$ cat config.mk
export PLATFORM = ihp-sg13g2
export DESIGN_NAME = wb_bus_master_mux
export DESIGN_NICKNAME = d
export VERILOG_FILES = /design/src/rtl/wb_bus_master_mux.sv
export SDC_FILE = /design/constraint.sdc
export NUM_CORES = 1
export LEC_CHECK = 0
export BUFFER_PORTS_ARGS = -buffer_cell sg13g2_buf_2
export CELL_PAD_IN_SITES_DETAIL_PLACEMENT = 0
export CELL_PAD_IN_SITES_GLOBAL_PLACEMENT = 1
export CORE_MARGIN = 24
export CORE_UTILIZATION = 21
export DETAILED_ROUTE_END_ITERATION = 8
export PLACE_DENSITY_LB_ADDON = 0.15
export SLEW_MARGIN = 20
export SYNTH_ARGS = -nofsm -noshare
export SYNTH_HDL_FRONTEND = slang
export SYNTH_SLANG_ARGS = --single-unit
$ cat constraint.sdc
create_clock -name clk_i -period 1.25 [get_ports clk_i]
set_input_delay 0 -clock clk_i [delete_from_list [all_inputs] [get_ports clk_i]]
set_output_delay 0 -clock clk_i [all_outputs]
set_load 0.005 [all_outputs]
$ cat src/rtl/wb_bus_master_mux.sv
// Wishbone bus master mux: sits behind the multi-master arbiter, routes the
// granted master's request to the single slave port and steers ack/err back to
// that master only. An optional bus watchdog aborts strobes that the slave
// never answers, so the arbiter token can move on.
//
// Optional feature macro: WB_BUS_MASTER_MUX_WATCHDOG_EN
//   defined   -> watchdog counter, ABORT state, timeout_cnt_o counts aborts
//   undefined -> IDLE/BUSY only, errors come only from s_err_i,
//                timeout_cnt_o tied to 0, TIMEOUT unused
//
// Debug: state_o exposes the FSM state (0 = IDLE, 1 = BUSY, 2 = ABORT).
//
// Handshake: the slave side is classic Wishbone. A beat completes in any
// cycle where s_stb_o is high and the slave raises s_ack_i or s_err_i; ack/err
// seen while s_stb_o is low are ignored. The strobe is held until then.
module wb_bus_master_mux #(
    parameter int N       = 2,
    parameter int ADDR_W  = 32,
    parameter int DATA_W  = 32,
    parameter int TIMEOUT = 255
) (
    input  logic                     clk_i,
    input  logic                     rst_n_i,
    input  logic [N-1:0]             gnt_i,
    input  logic                     cyc_common_i,
    input  logic [N-1:0]             m_stb_i,
    input  logic [N-1:0]             m_we_i,
    input  logic [N*ADDR_W-1:0]      m_adr_i,
    input  logic [N*DATA_W-1:0]      m_dat_i,
    input  logic [N*(DATA_W/8)-1:0]  m_sel_i,
    output logic [DATA_W-1:0]        m_dat_o,
    output logic [N-1:0]             m_ack_o,
    output logic [N-1:0]             m_err_o,
    output logic                     s_cyc_o,
    output logic                     s_stb_o,
    output logic                     s_we_o,
    output logic [ADDR_W-1:0]        s_adr_o,
    output logic [DATA_W-1:0]        s_dat_o,
    output logic [DATA_W/8-1:0]      s_sel_o,
    input  logic [DATA_W-1:0]        s_dat_i,
    input  logic                     s_ack_i,
    input  logic                     s_err_i,
    output logic [7:0]               timeout_cnt_o,
    output logic [1:0]               state_o
);

    localparam int SEL_W = DATA_W / 8;
    localparam int IDX_W = (N > 1) ? $clog2(N) : 1;

`ifdef WB_BUS_MASTER_MUX_WATCHDOG_EN
    typedef enum logic [1:0] {
        ST_IDLE  = 2'd0,
        ST_BUSY  = 2'd1,
        ST_ABORT = 2'd2
    } state_t;
`else
    typedef enum logic [1:0] {
        ST_IDLE  = 2'd0,
        ST_BUSY  = 2'd1
    } state_t;
`endif

    state_t           state_q;
    state_t           state_d;
    logic [IDX_W-1:0] sel_idx;
    logic [N-1:0]     sel_oh;
    logic             in_abort;
    logic             bus_cyc;
    logic             bus_stb;
    logic             wd_fire;

    // Master select: the lowest set grant bit wins if the grant is not one-hot.
    always_comb begin
        sel_idx = '0;
        sel_oh  = '0;
        for (int i = N - 1; i >= 0; i--) begin
            if (gnt_i[i]) begin
                sel_idx = IDX_W'(i);
            end
        end
        sel_oh[sel_idx] = 1'b1;
    end

`ifdef WB_BUS_MASTER_MUX_WATCHDOG_EN
    // Counter only has to reach TIMEOUT-1, the cycle in which it fires.
    localparam int WD_W = $clog2(TIMEOUT);

    logic [WD_W-1:0] wd_cnt_q;
    logic [7:0]      to_cnt_q;
    logic            wd_clear;

    assign in_abort = (state_q == ST_ABORT);

    // Watchdog fire: the TIMEOUTth unanswered strobe cycle in BUSY; a slave
    // response in that same cycle takes priority.
    always_comb begin
        wd_fire  = (state_q == ST_BUSY) && bus_stb && !s_ack_i && !s_err_i &&
                   (wd_cnt_q == WD_W'(TIMEOUT - 1));
        wd_clear = (state_q != ST_BUSY) || !bus_stb || s_ack_i || s_err_i || wd_fire;
    end

    // Watchdog counter: counts consecutive unanswered strobe cycles of one beat.
    always_ff @(posedge clk_i or negedge rst_n_i) begin
        if (!rst_n_i) begin
            wd_cnt_q <= '0;
        end else if (wd_clear) begin
            wd_cnt_q <= '0;
        end else begin
            wd_cnt_q <= wd_cnt_q + 1'b1;
        end
    end

    // Abort counter: saturates at 255 so software can tell "many" from wrap.
    always_ff @(posedge clk_i or negedge rst_n_i) begin
        if (!rst_n_i) begin
            to_cnt_q <= '0;
        end else if (wd_fire && (to_cnt_q != 8'hFF)) begin
            to_cnt_q <= to_cnt_q + 8'd1;
        end
    end

    assign timeout_cnt_o = to_cnt_q;
`else
    assign in_abort      = 1'b0;
    assign wd_fire       = 1'b0;
    assign timeout_cnt_o = 8'd0;
`endif

    // Bus cycle/strobe as seen by the slave; ABORT holds both low.
    always_comb begin
        bus_cyc = !in_abort && cyc_common_i;
        bus_stb = bus_cyc && m_stb_i[sel_idx];
    end

    // State register.
    always_ff @(posedge clk_i or negedge rst_n_i) begin
        if (!rst_n_i) begin
            state_q <= ST_IDLE;
        end else begin
            state_q <= state_d;
        end
    end

    // Next state: track the arbiter's cycle; a watchdog fire parks us in
    // ABORT until the master drops cyc.
    always_comb begin
        state_d = state_q;
        unique case (state_q)
            ST_IDLE: begin
                if (cyc_common_i) begin
                    state_d = ST_BUSY;
                end
            end
            ST_BUSY: begin
                if (wd_fire) begin
`ifdef WB_BUS_MASTER_MUX_WATCHDOG_EN
                    state_d = ST_ABORT;
`else
                    state_d = ST_BUSY;
`endif
                end else if (!cyc_common_i) begin
                    state_d = ST_IDLE;
                end
            end
`ifdef WB_BUS_MASTER_MUX_WATCHDOG_EN
            ST_ABORT: begin
                if (!cyc_common_i) begin
                    state_d = ST_IDLE;
                end
            end
`endif
            default: state_d = ST_IDLE;
        endcase
    end

    // Output routing; everything is forced low while reset is held so a reset
    // in the middle of a cycle drops the slave strobe at once.
    always_comb begin
        s_cyc_o = 1'b0;
        s_stb_o = 1'b0;
        s_we_o  = 1'b0;
        s_adr_o = '0;
        s_dat_o = '0;
        s_sel_o = '0;
        m_dat_o = '0;
        m_ack_o = '0;
        m_err_o = '0;
        if (rst_n_i) begin
            s_cyc_o = bus_cyc;
            s_stb_o = bus_stb;
            s_we_o  = m_we_i[sel_idx];
            s_adr_o = m_adr_i[int'(sel_idx) * ADDR_W +: ADDR_W];
            s_dat_o = m_dat_i[int'(sel_idx) * DATA_W +: DATA_W];
            s_sel_o = m_sel_i[int'(sel_idx) * SEL_W +: SEL_W];
            m_dat_o = s_dat_i;
            if (!in_abort) begin
                m_ack_o = (s_ack_i && bus_stb) ? sel_oh : '0;
                m_err_o = ((s_err_i && bus_stb) || wd_fire) ? sel_oh : '0;
            end
        end
    end

    assign state_o = state_q;

endmodule

# After elaboration in Yosys (flattened, before gate mapping)
# Cells that the tools add are included.
# classes
magnitude_cmp	2
n_eq_ne	3
shift	3
mux	22
reduce_logical	6
# ops
cell	n
variable part select 64 x 7 -> 32 bit	2
two-way mux 32 bit	3
two-way mux 2 bit	6
two-way mux 1 bit	10
variable part select 8 x 4 -> 4 bit	1
logical AND 1 bit	4
two-way mux 4 bit	1
!= test 2 bit, second input constant	2
one-hot mux 2 bit (2 select lines)	1
== test 2 x 1 -> 1 bit, second input constant	1
zero test 2 bit	1
< comparator 1 x 2 -> 1 bit, second input constant	1
AND reduction 2 bit	1
demux 1 bit (select 1 bit)	1
greater-or-equal comparator 1 bit, second input constant	1
# word_totals
register_bits	2
in_bits	179
output_inout_bits	117
word_cells	37

# Depth between registers and ports, before layout
# Gate-level depths: netlist of run 1.
# logic_depth
word_depth	8
mapped_depth	5
ltp_nobuf	3

# Worst setup path before layout of run 1
# No wires, ideal clock.
# synth_timing
kind	in2out
from	in gnt_i[1]
to	out s_adr_o[0]
arrival_ns	0.540
t_required_ns	1.250
path_slack_ns	0.710
path_stages	5
n_path_buf	2
cell_sequence	nor2b_2 > buf_16 > buf_16 > mux2_1 > and2_1
# synth_between
elab_chain_len	4
# synth_rtl
element	line	source
start, declared	24	input logic [N-1:0] gnt_i,
two-way mux 1 bit (2 in series)	77	if (gnt_i[i]) begin
variable part select 64 x 7 -> 32 bit	192	s_adr_o = m_adr_i[int'(sel_idx) * ADDR_W +: ADDR_W];
two-way mux 32 bit	188	if (rst_n_i) begin
end, declared	37	output logic [ADDR_W-1:0] s_adr_o,
# No other way between the ends.

# Worst setup path after layout of run 1
# layout_timing
from	in gnt_i[1]
to	out s_adr_o[8]
# The elaborated chain is that of the path after synthesis.

==> results of run 1 <==
## path summary, 6_finish.rpt
kind,start,endpoint,slack (ns),depth (start not counted)
min in group asynchronous,rst_n_i,state_o[0],0.21,1
max,gnt_i[1],s_adr_o[8],0.27,7
max in group asynchronous,rst_n_i,state_o[0],1.02,1
min,cyc_common_i,state_o[0],0.11,1
## cell type report
type | count | area [um2]
fill | 873 | 7930
multi-input combinational | 182 | 2290
sequential | 1 | 49.0
tie | 9 | 65.3
timing repair buffer | 322 | 2900
## layer usage
layer	track usage	vias up	part of all wire
Metal1	-	1278	-
Metal4	0	0	0.0020
Metal3	0.119	18	0.48
Metal2	0.151	986	0.52
Metal5	0	-	0
## power by group through the flow
stage	Clock (mW)	Combinational, mW	Sequential [mW]
floorplan	0	0.334	0.0444
detailed placement	0	0.661	0.0443
CTS	0	0.664	0.0443
global route	0	0.715	0.0443
global placement	0	0.659	0.0443
## cell families (layout without fill, tap and decap cells)
| family | count (synthesis) | count (layout) | share of synthesized area |
|---|---|---|---|
| AND/OR/NAND/NOR | 112 | 112 | 0.353 |
| multiplexers | 70 | 70 | 0.444 |
| buffers and inverters | 30 | 322 | 0.183 |
| other | 1 | 9 | 0.00253 |
| flip-flops | 1 | 1 | 0.0171 |
## layout by cell type, fill, tap and decap left out, drive strengths merged
master	instances
buf	322
dfrbpq	1
nand3	1
tielo	9
nand3b	1
mux2	70
nor2	4
and2	103
nor2b	1
nand2	2
## synth_stat cells, drive strengths merged
cell and count:
nand3 1, mux2 70, nor2 4, nand2 2, and2 103, nand3b 1
dfrbpq 1, buf 30, tielo 1, nor2b 1
==> impl_metrics.toml, run 1 <==
[drt]
drt-total-wl_um = 15400
drc = 0
vias_per_cell = 4.44
drtPass1Iterations = 4
wirelength_metal2_um = 7910
ant_nets = 0
wl_metal3_um = 7420
wl_per_cell_um = 29.9
drtIter0Drc = 66
num_vias = 2282
wl_metal4_um = 30

[yosys]
yosys.area.top_type = "mux2_1"
synth_top_area_frac = 0.430
synth_cells = 214
ys_ff_latch = 1
synth_area_mm2 = 0.00287
yosys-top-cells-area = "mux2_1 43%, and2_1 33%, buf_16 13%, buf_1 5.1%, dfrbpq_1 1.7%"
synth_cell_types = 13
syn_avg_cell_area_um2 = 13.4
ys_seq_area_frac = 0.0171
ys_warn_count = 1

[floorplan]
io_pins = 296
die_w_um = 165
die_area_mm2 = 0.0272
start_util = 0.217
core_area_mm2 = 0.0132
fp-row-count = 30
die_h_um = 165
taps = 0

[clock_tree]
clk_pin_slew_ns = 0
cts_setup_buffers = 0
cts_resized = 0
hold_buffers = 0

[timing]
period_minus_slack_ns = 0.984
max_freq_mhz = 1020
slew_headroom = 0.905
setup_tns_ns = 0
whs_ns = 0.111
rsz0062_at_grt = "false"
drv_fanout = 0
finalCritPeriodShare = 0.788
max_slew.worst_pin.slew_ns = 0.237
final-hold-violation-count = 0
setup_viol = 0
drv_slew = 0
worst_slack_ns = 0.266

[global_routing]
track_usage = 0.0666
grt_max_degree = 9
overflow = 0
antenna_found_initial = 0
grt_pass1_vias = 2391
grt_pass1_wl_um = 19400

[worst_setup_path]
cp_cell_sequence = "buf_2 > nor2b_2 > buf_8 > buf_1 > mux2_1 > and2_1 > buf_2"
critPathKind = "input port to primary output"
end_kind = "primary output"
cp-start-kind = "input port"
path_common_cell = "buf_2"
critPathArrivalTime_ns = 0.98
critPathTopFamily = "buffers and inverters"
cpMaxStageDelayCell = "nor2b_2"
cp_max_fo = 8
cpPeakStageDelay_ns = 0.24
required_ns = 1.25
path_buf_inv = 4

[placed_design]
port-buffer-count = 286
gp_congestion = 0.614
place_hpwl_um = 14400
dp_cells = 514
dpl_cell_area_mm2 = 0.00530
dpl_worst_slack_ns = 0.252

[worst_hold_path]
hold_path.class = "input port to flip-flop"

[power_and_ir_drop]
p_comb_uw = 657
power.internal_uw = 474
powerDensity_mw_per_mm2 = 132
power_leader = "combinational logic"
p_total_uw = 702
p_sw_uw = 227
combPwrFrac = 0.936
pg_seq_uw = 44.3
ir_worst_vdd_uv = 1190
power_leakage_nw = 538
p_seq_frac = 0.063
swShare = 0.323

[cells_and_area]
final_util = 0.401
diodes = 0
largest_reg_flops = 1
final_cells = 514
fin_nets = 695
syn2layout_area_growth_pct = 84.8
design_area_mm2 = 0.00530
drive_gt1_frac = 0.578

[flow_run]
maxCapViolCount = 0

[run_status]
status = "completed"
Power figures use the tool's default switching activity.
==> inputs of run 2 (changes only) <==
CORE_UTILIZATION = 19   (was 21)
clock period = 1 ns   (was 1.25 ns; I/O delays follow)
==> run 2 against run 1 <==
  * First-iteration DRC count fell by 18%
  * Sequential cell count did not move
  * Final cell count down 0.39%
  * Routed wire length rose by 2.3%
  * Sequential share of layout area about the same
  * Die area up 7.4%
  * Combinational power increased by 25%
  * Via count is 2.4% lower
  * Utilization decreased by 3.3 points
  * Global-route usage is 0.23 points lower
  * Critical path type unchanged
  * Largest cell class unchanged
  * Largest power group unchanged
==> impl_metrics.toml, run 2 (synthesized netlist as in run 1, its figures left out) <==
[floorplan]
core_area_mm2 = 0.0143
fp-row-count = 31
die_w_um = 171
io_pins = 296
taps = 0
die_area_mm2 = 0.0292
die_h_um = 171
start_util = 0.200

[placed_design]
place_hpwl_um = 14700
port-buffer-count = 286
gp_congestion = 0.647

[flow_run]
maxCapViolCount = 0

[cells_and_area]
diodes = 0
final_util = 0.368
final_common_cell = "buf_2"
largest_reg_flops = 1
syn2layout_area_growth_pct = 83.9
nFillCells = 990
drive_gt1_frac = 0.580
register_area_um2 = 49.0
fin_nets = 693
multiInputGateArea_mm2 = 0.00229
final_cell_mix = "292 x buf_2, 103 x and2_1, 68 x mux2_1, 26 x buf_1, 9 x tielo"

[timing]
drv_fanout = 0
final-hold-violation-count = 0
max_freq_mhz = 1190
max_slew.worst_pin.slew_ns = 0.214
drv_slew = 0
rsz0062_at_grt = "false"
period_minus_slack_ns = 0.841
setup_tns_ns = 0
setup_viol = 0
slew_headroom = 0.915
finalCritPeriodShare = 0.841

[global_routing]
track_usage = 0.0643
grt_pass1_wl_um = 20200
grt_max_degree = 9
overflow = 0
antenna_found_initial = 0
grt_pass1_vias = 2410

[worst_setup_path]
cp-start-kind = "input port"
required_ns = 1.00
end_kind = "primary output"
cp_max_fo = 8
critPathKind = "input port to primary output"
critPathArrivalTime_ns = 0.84

[drt]
ant_nets = 0
wl_per_cell_um = 30.7
drtPass1Iterations = 4
drt-total-wl_um = 15700
drc = 0
num_vias = 2228
vias_per_cell = 4.35
drtIter0Drc = 54

[power_and_ir_drop]
power.internal_uw = 590
power_leakage_nw = 601
powerDensity_mw_per_mm2 = 166
p_seq_frac = 0.063
ir_worst_vdd_uv = 1420
combPwrFrac = 0.936
swShare = 0.326
p_comb_uw = 821
pg_seq_uw = 55.3
p_sw_uw = 286
power_leader = "combinational logic"

[clock_tree]
cts_setup_buffers = 0
clk_pin_slew_ns = 0
hold_buffers = 0
cts_resized = 0

[worst_hold_path]
hold_path.class = "input port to flip-flop"

[run_status]
status = "completed"
-- run 2: cell count changes in the layout (fill, tap and decap cells not counted), sizes merged --
cell and delta:
buf -2
-- run 2: power by group through the flow --
stage	Sequential, mW	Clock (mW)	Combinational, mW
5_1_grt	0.0554	0	0.895
4_1_cts	0.0553	0	0.829
2_1_floorplan	0.0555	0	0.418
3_5_place_dp	0.0553	0	0.826
3_3_place_gp	0.0553	0	0.823
-- run 2: critical path: stages --
cell and delay (ns):
buf_2 0.05, nor2b_2 0.13, buf_8 0.10, buf_1 0.20, mux2_1 0.21, and2_1 0.08
buf_2 0.08
-- run 2: path summary, 6_finish.rpt --
path                               from  cells after the start          to
min                        cyc_common_i                      1  state_o[0]
max                            gnt_i[1]                      7  s_dat_o[1]
min in group asynchronous       rst_n_i                      2  state_o[0]
max in group asynchronous       rst_n_i                      2  state_o[0]
-- run 2: routing by layer --
metal,wire length (um),global-route usage,up-vias,share of wire
Metal4,6,0,0,0.00038
Metal2,8080,0.150,953,0.51
Metal3,7620,0.111,2,0.49
Metal5,0,0,-,0
Metal1,-,-,1273,-
-- run 2: final cells by class --
type                       count  share of cell area
tie                            9              0.0124
timing repair buffer         320               0.545
multi-input combinational    182               0.433
sequential                     1             0.00928
-- run 2: per-stage QoR --
stage	cells	cell area [um2]	worst slack (ns)	hold WS [ns]	total power, mW
CTS	512	5280	0.137	0.114	0.884
global placement	512	5280	0.150	0.113	0.878
finish	512	5280	0.159	0.114	0.877
floorplan	222	2930	0.460	0.0629	0.474
global route	512	5280	0.0805	0.119	0.950
detailed placement	512	5280	0.137	0.115	0.882
==> inputs of run 3 (changes only) <==
clock period = 0.9 ns   (was 1 ns; I/O delays follow)
==> run 3 against run 2 <==
  * Combinational power increased by 14%
  * Final cell count down 0.20%
  * Setup slack worse by 0.045 ns
  * Sequential share of layout area about the same
  * Total power increased by 14%
  * Via count grew 1.4%
  * Utilization increased by 0.68 points
  * Critical path type unchanged
  * Critical endpoint is now s_adr_o[24]
==> impl_metrics.toml, run 3 (synthesized netlist as in run 1, its figures left out) <==
[worst_setup_path]
cp_max_fo = 7
cp-start-kind = "input port"
critPathArrivalTime_ns = 0.79
end_kind = "primary output"
required_ns = 0.90
critPathKind = "input port to primary output"

[drt]
num_vias = 2260
drt-total-wl_um = 15800
wirelength_metal2_um = 8030
wl_metal4_um = 47
wl_metal3_um = 7680
drtIter0Drc = 59
wl_per_cell_um = 30.8
vias_per_cell = 4.42
ant_nets = 0
drtPass1Iterations = 4
drc = 0

[power_and_ir_drop]
pg_seq_uw = 61.5
p_sw_uw = 323
swShare = 0.322
p_total_mw = 1.00
ir_worst_vdd_uv = 1680
p_seq_frac = 0.061
p_comb_uw = 939
power_leader = "combinational logic"
power.internal_uw = 678
power_leakage_nw = 599
powerDensity_mw_per_mm2 = 186
combPwrFrac = 0.938

[global_routing]
antenna_found_initial = 0
grt.metal4_usage = 0
grt_use_metal2 = 0.151
overflow = 0
grt_max_degree = 9
grtUsagemetal3 = 0.114
grt_pass1_wl_um = 20500
top_usage_layer = "Metal2"
track_usage = 0.0654
grt_pass1_vias = 2528

[clock_tree]
cts_resized = 0
hold_buffers = 0
cts_setup_buffers = 0
clk_pin_slew_ns = 0

[run_status]
status = "completed"

[flow_run]
maxCapViolCount = 0

[timing]
period_minus_slack_ns = 0.787
setup_tns_ns = 0
drv_slew = 0
finalCritPeriodShare = 0.874
setup_viol = 0
whs_ns = 0.115
max_slew.worst_pin.slew_ns = 0.138
drv_fanout = 0
rsz0062_at_grt = "false"
worst_slack_ns = 0.113
max_freq_mhz = 1270
final-hold-violation-count = 0
slew_headroom = 0.945

[cells_and_area]
final_common_cell = "buf_2"
final_cells = 511
final_cell_mix = "288 x buf_2, 103 x and2_1, 68 x mux2_1, 21 x buf_1, 9 x tielo"
largest_reg_flops = 1
final_util = 0.375
fin_nets = 692
diodes = 0
drive_gt1_frac = 0.589
nFillCells = 990
design_area_mm2 = 0.00537
syn2layout_area_growth_pct = 87.3

[floorplan]
core_area_mm2 = 0.0143
die_h_um = 171
die_w_um = 171
taps = 0
start_util = 0.200
die_area_mm2 = 0.0292
fp-row-count = 31
io_pins = 296

[placed_design]
place_hpwl_um = 14600
gp_congestion = 0.654
dpl_worst_slack_ns = 0.0894
port-buffer-count = 286
dpl_cell_area_mm2 = 0.00537
dp_cells = 511

[worst_hold_path]
hold_path.class = "input port to flip-flop"
==> run 3: routing by layer <==
metal | part of all wire | vias up
Metal2 | 0.51 | 974
Metal3 | 0.49 | 12
Metal5 | 0 | -
Metal4 | 0.0030 | 0
Metal1 | - | 1274
==> run 3: worst max-delay path: stages <==
cell and delay (ns):
buf_2 0.05, nor2b_2 0.13, buf_4 0.15, buf_1 0.12, mux2_1 0.18, and2_1 0.08, buf_2 0.08
==> run 3: path summary, 6_finish.rpt <==
path	to	depth (start not counted)	slack (ns)	from
min in group asynchronous	state_o[0]	2	0.40	rst_n_i
min	state_o[0]	1	0.12	cyc_common_i
max in group asynchronous	state_o[0]	2	0.48	rst_n_i
max	s_adr_o[24]	7	0.11	gnt_i[1]
==> run 3: layout make-up <==
| class | count | area (um2) | share of cell area |
|---|---|---|---|
| Timing Repair Buffer | 319 | 2970 | 0.553 |
| Multi-Input combinational cell | 182 | 2290 | 0.425 |
| Tie cell | 9 | 65.3 | 0.0122 |
| Sequential cell | 1 | 49.0 | 0.00912 |
==> run 3: power by group through the flow <==
stage	Clock, mW	Sequential [mW]	Combinational (mW)
3_5_place_dp	0	0.0615	0.945
3_3_place_gp	0	0.0615	0.942
4_1_cts	0	0.0615	0.948
5_1_grt	0	0.0616	1.02
2_1_floorplan	0	0.0617	0.465
